--- config.mk ---
export PLATFORM = asap7
export DESIGN_NAME = gopf_mul_scheduler_flat
export DESIGN_NICKNAME = d
export VERILOG_FILES = /design/src/rtl/gopf_mul_scheduler_if.sv /design/src/rtl/gopf_mul_scheduler.sv /design/src/flat_wrapper.sv
export SDC_FILE = /design/constraint.sdc
export NUM_CORES = 1
export LEC_CHECK = 0
export ABC_AREA = 1
export BUFFER_PORTS_ARGS = -buffer_cell BUFx2_ASAP7_75t_R
export CAP_MARGIN = 20
export CELL_PAD_IN_SITES_DETAIL_PLACEMENT = 0
export CELL_PAD_IN_SITES_GLOBAL_PLACEMENT = 1
export CORE_MARGIN = 2
export CORE_UTILIZATION = 35
export CORNER = TC
export DETAILED_ROUTE_END_ITERATION = 16
export GPL_TIMING_DRIVEN = 0
export PLACE_DENSITY_LB_ADDON = 0.25
export SETUP_SLACK_MARGIN = 10.0
export SLEW_MARGIN = 20
export SYNTH_ARGS = -nofsm -noshare
export SYNTH_HDL_FRONTEND = slang
export SYNTH_SLANG_ARGS = --single-unit
--- constraint.sdc ---
# times in ps, capacitances in fF
create_clock -name clk -period 937 [get_ports clk]
set_input_delay 46.85 -clock clk [delete_from_list [all_inputs] [get_ports clk]]
set_output_delay 46.85 -clock clk [all_outputs]
set_load 1 [all_outputs]
--- src/rtl/gopf_mul_scheduler_if.sv ---
// Bundle between the shared GF(2^M) constant-multiplier scheduler, its requesters,
// the external multiplier and the result consumer.
interface gopf_mul_scheduler_if #(
    parameter int M   = 16,
    parameter int N   = 4,
    parameter int ITW = 4,
    parameter int IDW = 2
);
    // Handshakes: a job moves when req_valid[i] && req_ready[i] on a rising clk edge;
    // a result moves when rsp_valid && rsp_ready. A valid holder keeps its data
    // stable until the transfer; the scheduler holds rsp_valid/rsp_data until accepted.
    logic [N-1:0]     req_valid;
    logic [N*M-1:0]   req_data;
    logic [N*ITW-1:0] req_iter;
    logic [N-1:0]     req_ready;
    logic [M-1:0]     mul_a;
    logic [M-1:0]     mul_c;
    logic             rsp_valid;
    logic             rsp_ready;
    logic [M-1:0]     rsp_data;
    logic [IDW-1:0]   rsp_id;
    logic             busy;
    logic [1:0]       dbg_state;

    modport master (
        output req_valid, req_data, req_iter, mul_c, rsp_ready,
        input  req_ready, mul_a, rsp_valid, rsp_data, rsp_id, busy, dbg_state
    );

    modport slave (
        input  req_valid, req_data, req_iter, mul_c, rsp_ready,
        output req_ready, mul_a, rsp_valid, rsp_data, rsp_id, busy, dbg_state
    );
endinterface

--- src/rtl/gopf_mul_scheduler.sv ---
// Round-robin scheduler sharing one registered GF(2^M) constant multiplier: each job
// loops its operand through the multiplier ITER times and returns the tagged result.
module gopf_mul_scheduler #(
    parameter int M       = 16,
    parameter int N       = 4,
    parameter int ITW     = 4,
    parameter int MUL_LAT = 1,
    parameter int IDW     = 2
) (
    input logic                clk,
    input logic                rst_n,
    gopf_mul_scheduler_if.slave bus
);
    localparam int LW = $clog2(MUL_LAT + 1);

    typedef enum logic [1:0] {
        S_IDLE  = 2'd0,
        S_ISSUE = 2'd1,
        S_WAIT  = 2'd2,
        S_DONE  = 2'd3
    } state_t;

    state_t          r_state;
    logic [M-1:0]    r_acc;
    logic [ITW-1:0]  r_it_cnt;
    logic [LW-1:0]   r_lat_cnt;
    logic            r_rsp_valid;
    logic [M-1:0]    r_rsp_data;
    logic [IDW-1:0]  r_rsp_id;
    logic [IDW-1:0]  r_rr_ptr;

    logic            w_found;
    logic [IDW-1:0]  w_grant;
    logic [IDW-1:0]  w_cand;
    logic [M-1:0]    w_grant_data;
    logic [ITW-1:0]  w_grant_iter;
    logic [N-1:0]    w_req_ready;

    // Search starts one past the last winner so every valid requester is served within N jobs.
    always_comb begin
        w_found      = 1'b0;
        w_grant      = '0;
        w_cand       = '0;
        w_grant_data = '0;
        w_grant_iter = '0;
        for (int k = 0; k < N; k++) begin
            w_cand = IDW'((int'(r_rr_ptr) + 1 + k) % N);
            if (!w_found && bus.req_valid[w_cand]) begin
                w_found = 1'b1;
                w_grant = w_cand;
            end
        end
        for (int k = 0; k < N; k++) begin
            if (w_grant == IDW'(k)) begin
                w_grant_data = bus.req_data[k*M +: M];
                w_grant_iter = bus.req_iter[k*ITW +: ITW];
            end
        end
    end

    assign w_req_ready   = (r_state == S_IDLE && w_found) ? (N'(1) << w_grant) : '0;
    assign bus.req_ready = w_req_ready;
    assign bus.mul_a     = r_acc;
    assign bus.rsp_valid = r_rsp_valid;
    assign bus.rsp_data  = r_rsp_data;
    assign bus.rsp_id    = r_rsp_id;
    assign bus.busy      = (r_state != S_IDLE);
    assign bus.dbg_state = r_state;

    always_ff @(posedge clk or negedge rst_n) begin
        if (!rst_n) begin
            r_state     <= S_IDLE;
            r_acc       <= '0;
            r_it_cnt    <= '0;
            r_lat_cnt   <= '0;
            r_rsp_valid <= 1'b0;
            r_rsp_data  <= '0;
            r_rsp_id    <= '0;
            r_rr_ptr    <= IDW'(N - 1);
        end else begin
            case (r_state)
                S_IDLE: begin
                    if (w_found) begin
                        r_acc    <= w_grant_data;
                        r_it_cnt <= w_grant_iter;
                        r_rsp_id <= w_grant;
                        r_rr_ptr <= w_grant;
                        // ITER=0 skips the multiplier, so it_cnt is never decremented from zero.
                        if (w_grant_iter == '0) begin
                            r_state     <= S_DONE;
                            r_rsp_valid <= 1'b1;
                            r_rsp_data  <= w_grant_data;
                        end else begin
                            r_state <= S_ISSUE;
                        end
                    end
                end
                S_ISSUE: begin
                    r_lat_cnt <= LW'(MUL_LAT);
                    r_state   <= S_WAIT;
                end
                S_WAIT: begin
                    r_lat_cnt <= r_lat_cnt - LW'(1);
                    if (r_lat_cnt == LW'(1)) begin
                        r_acc    <= bus.mul_c;
                        r_it_cnt <= r_it_cnt - ITW'(1);
                        if (r_it_cnt == ITW'(1)) begin
                            r_state     <= S_DONE;
                            r_rsp_valid <= 1'b1;
                            r_rsp_data  <= bus.mul_c;
                        end else begin
                            r_state <= S_ISSUE;
                        end
                    end
                end
                S_DONE: begin
                    if (bus.rsp_ready) begin
                        r_rsp_valid <= 1'b0;
                        r_state     <= S_IDLE;
                    end
                end
                default: r_state <= S_IDLE;
            endcase
        end
    end
endmodule

--- src/flat_wrapper.sv ---
// flat-port wrapper written by rule: the top's interface ports become plain ports
module gopf_mul_scheduler_flat 
#(
    parameter int M       = 16,
    parameter int N       = 4,
    parameter int ITW     = 4,
    parameter int MUL_LAT = 1,
    parameter int IDW     = 2
)
  (clk, rst_n, bus_req_valid, bus_req_data, bus_req_iter, bus_mul_c, bus_rsp_ready, bus_req_ready, bus_mul_a, bus_rsp_valid, bus_rsp_data, bus_rsp_id, bus_busy, bus_dbg_state);
  gopf_mul_scheduler_if #(.M(M), .N(N), .ITW(ITW), .IDW(IDW)) bus_i ();
  input logic clk;
  input logic rst_n;
  input wire logic [$bits(bus_i.req_valid)-1:0] bus_req_valid;
  input wire logic [$bits(bus_i.req_data)-1:0] bus_req_data;
  input wire logic [$bits(bus_i.req_iter)-1:0] bus_req_iter;
  input wire logic [$bits(bus_i.mul_c)-1:0] bus_mul_c;
  input wire logic [$bits(bus_i.rsp_ready)-1:0] bus_rsp_ready;
  output wire logic [$bits(bus_i.req_ready)-1:0] bus_req_ready;
  output wire logic [$bits(bus_i.mul_a)-1:0] bus_mul_a;
  output wire logic [$bits(bus_i.rsp_valid)-1:0] bus_rsp_valid;
  output wire logic [$bits(bus_i.rsp_data)-1:0] bus_rsp_data;
  output wire logic [$bits(bus_i.rsp_id)-1:0] bus_rsp_id;
  output wire logic [$bits(bus_i.busy)-1:0] bus_busy;
  output wire logic [$bits(bus_i.dbg_state)-1:0] bus_dbg_state;
  assign bus_i.req_valid = bus_req_valid;
  assign bus_i.req_data = bus_req_data;
  assign bus_i.req_iter = bus_req_iter;
  assign bus_i.mul_c = bus_mul_c;
  assign bus_i.rsp_ready = bus_rsp_ready;
  assign bus_req_ready = bus_i.req_ready;
  assign bus_mul_a = bus_i.mul_a;
  assign bus_rsp_valid = bus_i.rsp_valid;
  assign bus_rsp_data = bus_i.rsp_data;
  assign bus_rsp_id = bus_i.rsp_id;
  assign bus_busy = bus_i.busy;
  assign bus_dbg_state = bus_i.dbg_state;
  gopf_mul_scheduler #(.M(M), .N(N), .ITW(ITW), .MUL_LAT(MUL_LAT), .IDW(IDW)) u_core (.clk(clk), .rst_n(rst_n), .bus(bus_i));
endmodule
==> results.md, run 1 <==
- The total global-route track usage is 7.104%.
- The worst register-to-register path ends at u_core.bus.rsp_data[14].
- The kind of end point of the critical path is a flip-flop.
- The total die area is 290.7 sq um.
- The relative max-transition margin is 35.45%.
- The number of sinks on the clock net is 44.
- The post-detailed-placement half-perimeter wirelength is 1.456 mm.
- On the critical path, the stage with the largest delay is an instance of DFFASRHQNx1.
- The depth of the most critical reg-to-reg path is 19.
- The initialized floorplan defines 47 standard-cell rows.
- The highest clock rate is 1910 MHz.
- STA puts the critical path data required time at 978 ps.
- The startpoint identified for the worst register-to-register timing path is u_core.r_rr_ptr[0].
- The critical path in this run is classified as reg2reg.
- From synthesis to final layout, the design area changed by 27.08%.
- The fraction of registers with async set or reset after synthesis is 100.0%.
- Across the run, the number of max-cap violations was 0.
- The first global-routing pass estimated 2.544 mm of wire.
- In this run the mean area of a mapped cell was 0.1263 sq um.
- After the last flow step, the layout net total stands at 769.
- The fraction of layout cells with a size suffix above 1 is 37.33%.
- In this run the biggest area consumer among cell types represents 27.98% of the synthesized area.
- The total placed cells including tap cells is 753.
- The number of global-route vias before repair is 4428.
- Summing all flip-flop and latch instances after layout gives 16.68 sq um.
- The finished layout cell area is 75.74 sq um.
- The reg-to-reg setup timing slack is 414 ps.
- The setup-violating endpoint count in the final report is 0.
- The share of the Yosys chip area taken by registers is 27.98%.
- The area of the multi-input gates is 36.42 sq um.
- Measured along the y axis, the die boundary spans 17.05 microns.
- The clock insertion delay at the later pin of the skew report is 58 ps.
- The number of buffers added by the clock tree synthesis step is 5.
- After detailed routing, the total wire length is 1.707 mm.
- The maximum count of clock buffers along a single path is 2.
- The fill cell instance count of the final layout is 925.
- In this run the worst path has a maximum fanout of 10.
- The number of cells on the critical path is 19.
- Port buffering added 144 buffers.
- After routing, the total negative slack on setup checks comes to 0 ps.
- TritonCTS built the clock tree.
- During I/O placement, the number of pins put on the boundary was 145.
- The repair_antennas step left the layout with diodes totalling 0.
- The level count of the clock H-tree is 2.
- Entering global routing, the biggest net connects 45 pins.
- In this run, synthesis produced a sequential element count of 44.
- The residual overflow from global routing is 0.
- STA puts the critical path data arrival time at 564 ps.
- The clock root buffer is BUFx4.
- The total placed instance area is 74.72 sq um.
- By instance count, the cell type seen most on the critical path is OAI21x1.
- The critical path contains buffers and inverters numbering 5 combined.
- At the pin with the least slew margin, the transition time is 206.6 ps.
- The count of non-filler cells in the finished layout is 761.
- The end point of the critical path is u_core.bus.rsp_data[14].
- The average wire length per cell after detail routing is 2.243 microns.
- The number of buffers inserted by hold repair at cts is 0.
- The first element of the critical path is u_core.r_rr_ptr[0].
- The worst setup path is launched from a flip-flop.
- Once detail routing completed, the nets flagged for antenna violations numbered 0.
- Setup repair after global routing left no endpoint under its margin.
- After clock tree synthesis, the clock-pin slew on the worst setup and hold paths is 27 ps.
- In the synthesized netlist the dominant register cell turns out to be DFFASRHQNx1.
- The shortest clock period the worst path allows after layout is 523.4 ps.
- The area inside the core boundary is 164.5 sq um.
- The number of cells upsized or downsized after cts is 0.
- The count of mapped cells out of synthesis is 472.
- The count of synthesis-stage warnings from yosys is 1.
- The delay contributed by the slowest stage of the critical path is 62 ps.
- The clock tree skew after final layout is 3.430 ps.
- By area the synthesized netlist is led by DFFASRHQNx1 (28%), OAI21x1 (8.0%), NOR2x1 (6.8%), INVx1 (6.2%), NAND2x1 (5.9%).
- The run finished with clean final reports.
- The count of routing violations after the opening detailed-route iteration is 34.
- Of all cell types, the one taking the most synthesized area is DFFASRHQNx1.
- The total setup buffers inserted after CTS is 0.
- The width of the die is 17.05 microns.
- At the end of routability-driven placement, the weighted congestion stood at 0.5666.
- For this run, the detailed router's first-pass iteration total came to 3.
- The total count of max-transition violations in the final report is 0.
- The worst hold path class is in2async.
- The number of remaining DRC errors is 0.
- The synthesized netlist occupies a cell area of 59.60 sq um.
- The effective utilization at floorplan is 36.24%.
- The critical path's top delay family is simple AND/OR/NAND/NOR gates.
- The distinct cell type count after synthesis is 30.
- The period utilization is 55.86%.
- Walking the worst path, the cells encountered are BUFx6f > BUFx12f > NOR2x2 > INVx2 > NAND2x1 > NAND2x1 > OAI21x1 > NAND3x1 > AOI21x1 > NOR2x2 > INVx2 > OAI21x1 > NOR2x1 > NAND2x1 > OAI21x1 > NAND2x2 > BUFx6f > OAI21x1 > NAND2x2.
- Summing over every cut layer, the via total after detailed routing is 4700.
- The ratio of routed vias to standard cells is 6.176.
- The final hold violation count is 0.
[stage by stage]
stage	setup WS (ps)	util [%]	hold WS (ps)
final	413.6	46.06	21.82
after global routing	388.7	46.06	22.75
after CTS	409.4	46.06	22.52
after detailed placement	412.2	45.43	66.16
after global placement	416.2	45.43	66.38
after floorplan	465.3	-	20.18
[worst reg2reg max path, stage delays in order, from the launching register on]
cell and delay (ps):
DFFASRHQNx1 62, BUFx6f 24, BUFx12f 24, NOR2x2 15
INVx2 10, NAND2x1 9, NAND2x1 22, OAI21x1 27
NAND3x1 26, AOI21x1 43, NOR2x2 49, INVx2 23
OAI21x1 18, NOR2x1 19, NAND2x1 18, OAI21x1 17
NAND2x2 34, BUFx6f 34, OAI21x1 16, NAND2x2 15
[cells in the mapped netlist (3+ instances only)]
master and instances:
INVx1 85, NOR2x1 46, DFFASRHQNx1 44, OAI21x1 41
NAND2x1 40, AO21x1 33, AND2x2 23, AOI21x1 19
NAND2x2 17, BUFx2 16, AND3x1 13, NAND3x1 13
AOI22x1 10, NAND3x2 10, NOR3x1 9, NOR2x2 8
AO22x1 7, OA21x2 7, AOI221x1 6, AND4x1 4
BUFx6f 4, INVx2 3, OR3x1 3, XOR2x2 3
[logic make-up (layout without fill, tap and decap cells)]
| logic type | Yosys count | in the layout | share of synthesized area (%) |
|---|---|---|---|
| xor gates and xnor gates | 4 | 4 | 1.076 |
| other | 1 | 44 | 0.07339 |
| buffers and inverters | 113 | 265 | 10.84 |
| AOI/OAI and AO/OA | 124 | 124 | 24.07 |
| DFF | 44 | 44 | 27.98 |
| and+or+nand+nor | 186 | 186 | 35.96 |
[cell usage in the layout, fill, tap and decap left out, types with 13 or more instances in the layout]
| cell | netlist | routed |
|---|---|---|
| AOI21x1 | 19 | 19 |
| INVx1 | 85 | 85 |
| BUFx2 | 16 | 160 |
| DFFASRHQNx1 | 44 | 44 |
| TIEHIx1 | 1 | 44 |
| NAND2x1 | 40 | 40 |
| AND3x1 | 13 | 13 |
| OAI21x1 | 41 | 41 |
| AO21x1 | 33 | 33 |
| NAND2x2 | 17 | 17 |
| AND2x2 | 23 | 23 |
| NOR2x1 | 46 | 46 |
| NAND3x1 | 13 | 13 |
[how the worst min path moves through the flow]
stage / endpoint / depth (start not counted) / slack, ps
floorplan: u_core.r_rr_ptr[0] / 0 / 20
global placement: u_core.bus.rsp_data[7] / 3 / 66
detailed placement: u_core.r_it_cnt[3] / 1 / 66
CTS: u_core.bus.dbg_state[0] / 3 / 23
global route: u_core.bus.dbg_state[0] / 3 / 23
finish: u_core.bus.mul_a[3] / 1 / 22
[area by class of cell]
cell class | count | share of cell area (%)
multi-input cells | 314 | 48.08
flip-flops and latches | 44 | 22.02
clock inverters | 1 | 0.1347
inverters | 88 | 5.140
tie cells | 44 | 2.541
well taps | 94 | 3.619
plain buffers | 25 | 3.388
repair buffers | 144 | 13.86
clock buffers | 7 | 1.213
[flip-flops by register name, summed over array words and instances, names as in the netlist]
signal                flops
u_core.r_lat_cnt          1
u_core.bus.rsp_valid      1
u_core.r_it_cnt           4
u_core.bus.rsp_data      16
u_core.bus.dbg_state      2
u_core.bus.rsp_id         2
u_core.bus.mul_a         16
u_core.r_rr_ptr           2
[per-layer routing]
metal	track usage (%)	up-vias	routed length, microns
M5	2.847	0	129
M3	12.71	283	711
M2	15.36	2495	633
M4	4.099	76	234
M7	0	-	0
M1	-	1846	-
M6	0	0	0
Power of run 1 is left out: the tool's default activity adds up to more than one toggle a clock period on the data nets, which glitch-free logic cannot reach.
==> inputs of run 2 (changes only) <==
--- a/config.mk
+++ b/config.mk
@@ -5,7 +5,7 @@
 export SDC_FILE = /design/constraint.sdc
 export NUM_CORES = 1
 export LEC_CHECK = 0
-export ABC_AREA = 1
+export ABC_AREA = 0
 export BUFFER_PORTS_ARGS = -buffer_cell BUFx2_ASAP7_75t_R
 export CAP_MARGIN = 20
 export CELL_PAD_IN_SITES_DETAIL_PLACEMENT = 0
==> constraint.sdc (replaced) <==
# times in ps, capacitances in fF
create_clock -name clk -period 465 [get_ports clk]
set_input_delay 23.25 -clock clk [delete_from_list [all_inputs] [get_ports clk]]
set_output_delay 23.25 -clock clk [all_outputs]
set_load 1 [all_outputs]
==> results.md, run 2 <==
- The flow ran to the end, but the final reports show violations.
- The final reports fail on negative hold slack.
- The type of the worst setup path is reg2reg.
- The worst reg2reg path startpoint is u_core.r_rr_ptr[1].
- The largest net degree at the start of global routing is 45.
- Leaving out fill and tap cells, the most frequent cells in the layout are BUFx2 (171), AND3x1 (89), AO21x1 (46).
- The layout has 763 filler cells.
- Summing the areas of all xor and xnor instances in the mapped netlist gives 0.3335% of the synthesized area.
- In the synthesized netlist, the number of instances is 388.
- In this run the critical register-to-register path is captured at u_core.bus.rsp_data[8].
- Across the VDD grid, the largest voltage drop is 3640 uV.
- Once layout is done, the placed cells without fillers occupy 64.44 sq um.
- The number of maximum-capacitance violations is 0.
- The maximum count of clock buffers along a single path is 2.
- Counting tap cells, the placed design contains a total of 659 instances.
- The placed instances occupy a cell area of 62.91 sq um.
- The transition time at the pin with the least slew margin is 233.8 ps.
- After clock tree synthesis, the flow added hold-fix buffers numbering 5.
- CTS placed an instance of BUFx4 at the clock tree root.
- The number of buffers added by the clock tree synthesis step is 5.
- The total die area is 247.2 sq um.
- The total length of routed wires is 1.587 mm.
- The simple logic cell fraction of the synthesized area is 29.35%.
- In this run the worst hold path is classified as in2async.
- The fraction of layout cells with a size suffix above 1 is 36.84%.
- The cell type with the highest aggregate area in the netlist is DFFASRHQNx1.
- The dominant register cell in the synthesized netlist is DFFASRHQNx1.
- The final design utilization is 48.72%.
- The number of placed I/O pins is 145.
- The synthesized area per cell is 0.1239 sq um.
- The final hold violation count was 9.
- The number of cells upsized or downsized after cts is 0.
- In this run, distinct cell masters in the synthesized netlist total 29.
- The wire-length estimate of the detail-placed layout is 1.298 mm.
- The multi-input combinational cells in the finished layout cover a total of 26.38 sq um.
- The total number of vias is 4578.
- The critical path starts at u_core.r_rr_ptr[1].
- The clock slew at the register clock pins of the worst setup and hold paths is 26 ps.
- Summed over all cells, the static leakage comes to 45.44 nW.
- The CTS tree is done.
- Clock skew on the completed layout was measured at 3.666 ps.
- The first global-routing pass estimated 2.358 mm of wire.
- The detailed router finished its first iteration with 104 violations.
- The hold slack is -8.917 ps.
- The relative max-transition margin is 26.94%.
- The die outline height is 15.72 microns.
- Setup repair after global routing left no endpoint under its margin.
- The total area of sequential cells is 16.68 sq um.
- The repair_antennas step left the layout with diodes totalling 0.
- The die is 15.72 microns wide.
- The cell area that synthesis handed to floorplanning was 48.09 sq um.
- The summed negative setup slack over all endpoints is 0 ps.
- The detail route stage leaves a number of antenna-violating nets equal to 0.
- The number of remaining DRC errors is 0.
- The total global-route track usage is 7.551%.
- The maximum fanout encountered on the critical timing path is 10.
- The area inside the core boundary is 132.3 sq um.
- The average wire length per cell after detail routing is 2.358 microns.
- The adder-cell share of the synthesized area is 0%.
- For the worst flop-to-flop path, the logic depth is 9.
- The total setup buffers inserted after CTS is 0.
- The synthesized netlist devotes 25.17% of its cell area to compound gates.
- Sequential elements use 34.69% of the synthesized area.
- The highest clock rate is 2644 MHz.
- The floorplan has 42 rows.
- The layout overhead on the synthesized area is 34.02%.
- Leaving out fill and tap cells, the most frequent cell in the layout is BUFx2.
- For this configuration, the core starts out at a cell density of 36.35%.
- AND3x1 is the most common cell in the netlist.
- The later pin in the worst-skew pair is clocked with a latency of 58 ps.
- The tree built by TritonCTS fans out to 44 sinks.
- The level count of the clock H-tree is 2.
- The arrival time reported for the critical path endpoint is 418 ps.
- Data on the critical path is required at its endpoint by 505 ps.
- The period utilization is 81.34%.
- By area, the combinational part of the netlist is dominated by simple AND/OR/NAND/NOR gates.
- The setup-violating endpoint count in the final report is 0.
- The shortest clock period the worst path allows after layout is 378.2 ps.
- The kind of end point of the critical path is a flip-flop.
- The first TritonRoute pass finished after 4 iterations.
- Routability-driven placement finished with a final weighted congestion of 0.5693.
- The final layout net count is 691.
- The power per cell area is 16030 mW/mm^2.
- The total count of max-transition violations in the final report is 0.
- The number of global-route vias before repair is 4224.
- The end point of the critical path is u_core.bus.rsp_data[8].
- After synthesis the netlist holds a flip-flop and latch count of 44.
- After synthesis, the most frequently instantiated cells are AND3x1 (89), AO21x1 (46), DFFASRHQNx1 (44), INVx1 (43), AOI21x1 (23).
- The residual overflow from global routing is 0.
- The count of non-filler cells in the finished layout is 673.
- The number of buffers inserted by port buffering is 144.
- The share of synthesized area in the top cell type comes to 34.69%.
- The reg-to-reg setup timing slack is 87 ps.
- After synthesis, the cell types taking the most area are DFFASRHQNx1 (35%), AND3x1 (16%), AO21x1 (8.4%), AOI21x1 (5.6%), OAI22x1 (5.5%).
- In the routed layout, each cell is associated on average with a via count of 6.802.
- For this run, the number of Yosys warnings is 1.
- The worst setup path is launched from a flip-flop.
- The fraction of registers with async set or reset after synthesis is 100.0%.
run 2: worst min path at each step:
stage / end / slack, ps / startpoint
finish: u_core.bus.mul_a[13] / -9 / rst_n
global route: u_core.bus.rsp_data[14] / 1 / bus_mul_c[14]
CTS: u_core.bus.rsp_data[12] / 0.3 / bus_mul_c[12]
detailed placement: u_core.bus.rsp_valid / 57 / u_core.bus.rsp_valid
global placement: u_core.bus.rsp_id[1] / 57 / u_core.bus.rsp_id[1]
floorplan: u_core.r_rr_ptr[0] / -3 / rst_n
run 2: worst max-delay path: stages (launching register included):
cell and delay (ps):
DFFASRHQNx1 82, AOI21x1 27, AOI211x1 51, BUFx6f 39, AO21x1 26, OAI22x1 25, AO31x2 34, NAND2x2 25
BUFx12f 29, OAI22x1 13
run 2: kinds of logic after synthesis:
kind of cell / after synthesis
buffers and inverters: 76
AOI/OAI and AO/OA: 109
and+or+nand+nor: 157
xor gates and xnor gates: 1
DFF: 44
other: 1
run 2: stage by stage:
stage	power [mW]	setup slack, ps	hold WS (ps)
global placement	0.9545	90.74	56.75
CTS	1.041	89.35	0.2662
global route	1.081	72.28	1.292
floorplan	0.8033	114.7	-3.418
finish	1.033	86.75	-8.917
detailed placement	0.9586	88.03	57.17
run 2: where the power goes:
part	switching (mW)	internal, mW
combinational	0.393	0.326
clock	0.0379	0.0446
sequential	0.0357	0.196
total	0.466	0.567
run 2: cell type report:
class                           count  area share (%)
Buffer                             33           4.819
Tap cell                           84           3.801
Timing Repair Buffer              150           16.97
Clock buffer                        8           1.697
Multi-Input combinational cell    267           40.93
Tie cell                           44           2.986
Inverter                           43           2.919
Sequential cell                    44           25.88
run 2: per-layer routing:
metal | wire length [microns] | share of wire (%) | GRT usage (%)
M7 | 0 | 0 | 0
M3 | 705 | 44 | 14.21
M4 | 164 | 10 | 3.042
M2 | 544 | 34 | 15.63
M6 | 0 | 0 | 0
M5 | 172 | 11 | 4.325
Power figures use the tool's default switching activity.
==> inputs of run 3 (changes only) <==
==> constraint.sdc (replaced) <==
# times in ps, capacitances in fF
create_clock -name clk -period 361 [get_ports clk]
set_input_delay 18.05 -clock clk [delete_from_list [all_inputs] [get_ports clk]]
set_output_delay 18.05 -clock clk [all_outputs]
set_load 1 [all_outputs]
==> results.md, run 3 (synthesis results as in run 2) <==
- Registers take 16.68 sq um.
- The total buffers and inverters traversed by the critical path is 3.
- The final antenna-violating net count is 0.
- The finished layout cell area is 66.57 sq um.
- The critical path runs through a total of 10 cells.
- The setup path with the least slack is of type reg2reg.
- The clock root buffer is BUFx4.
- The final hold violation count is 0.
- Grouping stages by cell kind, the critical path spends the most delay in compound AO/OA/AOI/OAI gates.
- In the layout the commonest cells are BUFx2 (178), AND3x1 (89), AO21x1 (45).
- Setup violations remaining at the end of the flow were counted as 0.
- Based on the critical path, the design can be clocked at up to 2906 MHz.
- The cell that appears most often on the critical path is OAI22x1.
- The count of inserted antenna diode cells is 0.
- The width of the die is 15.72 microns.
- The power spent charging and discharging nets is 0.6103 mW.
- The power per cell area is 20730 mW/mm^2.
- The total count of max-transition violations in the final report is 0.
- Summing all multi-input logic gate instances after layout gives 26.39 sq um.
- The depth of the most critical reg-to-reg path is 10.
- The count of non-filler cells in the finished layout is 695.
- The worst setup path is captured at a flip-flop.
- On the final layout, the worst clock skew is 4.151 ps.
- The die is 15.72 microns tall.
- The leakage power summed over all cells is 48.10 nW.
- During placement, the flow inserted port buffers numbering 144.
- TritonCTS built the clock tree.
- Combinational logic is responsible for 70.8% of the overall power.
- Summed over all layers, the global routing overflow is 0.
- The switching fraction of total power is 44.22%.
- The average wire length per cell after detail routing is 2.301 microns.
- Detailed placement ended at an HPWL of 1.298 mm.
- Across the run, the number of max-cap violations was 0.
- The maximum fanout encountered on the critical timing path is 10.
- In this run the critical register-to-register path is launched from u_core.r_rr_ptr[1].
- The number of global-route vias before repair came to 4296.
- In this run the number of H-tree levels came out at 2.
- Dividing the final minimum period by the clock period gives 95.33%.
- The placement row count is 42.
- The relative max-transition margin is 28.39%.
- The reg-to-reg setup timing slack is 17 ps.
- The endpoint of the worst register-to-register path is u_core.bus.rsp_data[8].
- The startpoint type of the worst setup path is a flip-flop.
- The net count of the finished layout is 713.
- The effective utilization at floorplan is 36.35%.
- The end point of the critical path is u_core.bus.rsp_data[8].
- The first global-routing pass estimated 2.382 mm of wire.
- For this run, design rule violations remaining after detail routing come to 0.
- The clock network accounts for 7.7% of the total power.
- The layout has 766 filler cells.
- The least setup slack across all paths after layout is 16.87 ps.
- The arrival time reported for the critical path endpoint is 384 ps.
- The internal power of the cells is 0.7699 mW.
- The number of sinks on the clock net is 44.
- The area inside the core boundary is 132.3 sq um.
- The run finished with clean final reports.
- IR analysis of the VDD net gives a maximum drop of 5311 uV.
- The maximum count of clock buffers along a single path is 2.
- The total global-route track usage is 7.609%.
- The required time of the critical path is 401 ps.
- The worst-case setup slack after placement is -15.97 ps.
- In this run the worst setup path begins at u_core.r_rr_ptr[1].
- Setup repair after global routing could not meet its margin everywhere.
- The fraction of layout cells with a size suffix above 1 is 39.28%.
- For this design, the slowest cell found on the critical path is DFFASRHQNx1.
- The die covers 247.2 sq um.
- The final route contains 4634 vias.
- In this run the cell area measured after placement is 62.91 sq um.
- The total length of routed wires is 1.599 mm.
- Dividing the detail-routed via count by the number of cells gives 6.668.
- The detailed router finished its first iteration with 119 violations.
- The share of total power dissipated in sequential elements is 21.5%.
- Power comes to 1.380 mW.
- The congestion estimate from routability-driven global placement came to 0.5693.
- After layout, the minimum clock period comes to 344.1 ps.
- In this run, placement finished with an instance count of 659.
- The number of placed I/O pins is 145.
- The delay contributed by the slowest stage of the critical path is 77 ps.
- The critical path goes through INVx1 > AO221x1 > AO21x2 > BUFx6f > AND2x2 > OAI22x1 > AO31x2 > NAND2x2 > BUFx12f > OAI22x1.
- The hold slack is 2.156 ps.
- The largest net degree at the start of global routing is 45.
- Buffers inserted during clock tree synthesis total 5.
- The first TritonRoute pass finished after 3 iterations.
- The worst hold path belongs to the class in2async.
- The clock insertion delay at the later pin of the skew report is 58 ps.
- After clock tree synthesis, the clock-pin slew on the worst setup and hold paths is 27 ps.
- Relative to the synthesized area, the layout overhead comes to 38.45%.
- The most common library cell in the layout ignoring fill and taps is BUFx2.
- The transition time at the pin with the least slew margin is 229.2 ps.
==> run 3: changes by cell type in the layout (fill, tap and decap cells not counted) <==
cell	change
BUFx3	+9
BUFx2	+7
BUFx6f	+4
BUFx4f	+2
AO21x1	-1
AO21x2	+1
==> run 3: area by class of cell <==
cell class	count	share of cell area [%]
Buffer	33	5.015
Clock buffer	8	1.643
Inverter	43	2.825
Multi-Input combinational cell	267	39.64
Sequential cell	44	25.05
Tap cell	84	3.679
Tie cell	44	2.891
Timing Repair Buffer	172	19.25
==> run 3: repair_timing <==
action / in CTS / in global routing
hold endpoints to repair: 17 / 7
hold buffers: 16 / 1
setup buffers: 6 / 5
setup endpoints to repair: 32 / 33
gates resized for setup: 2 / 7
pin swaps: 5 / 4
==> run 3: worst min-delay path by stage <==
stage,start,to,slack [ps]
global placement,u_core.bus.rsp_id[1],u_core.bus.rsp_id[1],57
floorplan,rst_n,u_core.r_rr_ptr[0],-9
global route,bus_rsp_ready,u_core.bus.dbg_state[0],8
finish,rst_n,u_core.bus.mul_a[13],2
CTS,rst_n,u_core.bus.mul_a[12],0.1
detailed placement,u_core.bus.rsp_valid,u_core.bus.rsp_valid,57
==> run 3: per-layer routing <==
layer  vias up  wire, microns  track usage, %
M1        1756              -               -
M2        2398            542           15.70
M3         359            725           14.67
M4         117            167           2.930
M5           2            164           4.078
M6           2              0               0
M7           -              0               0
==> run 3: through the flow <==
| step | utilization [%] | setup TNS [ps] |
|---|---|---|
| after floorplan | - | 0 |
| after global placement | 47.56 | -123.2 |
| after detailed placement | 47.56 | -149.3 |
| after CTS | 49.81 | 0 |
| after global routing | 50.33 | 0 |
| final | 50.33 | 0 |
==> run 3: power groups by stage <==
stage	sequential (mW)	clock (mW)	combinational (mW)
CTS	0.297	0.107	0.962
finish	0.297	0.107	0.977
global placement	0.302	0	0.927
floorplan	0.295	0	0.740
detailed placement	0.303	0	0.932
global route	0.301	0.112	1.03
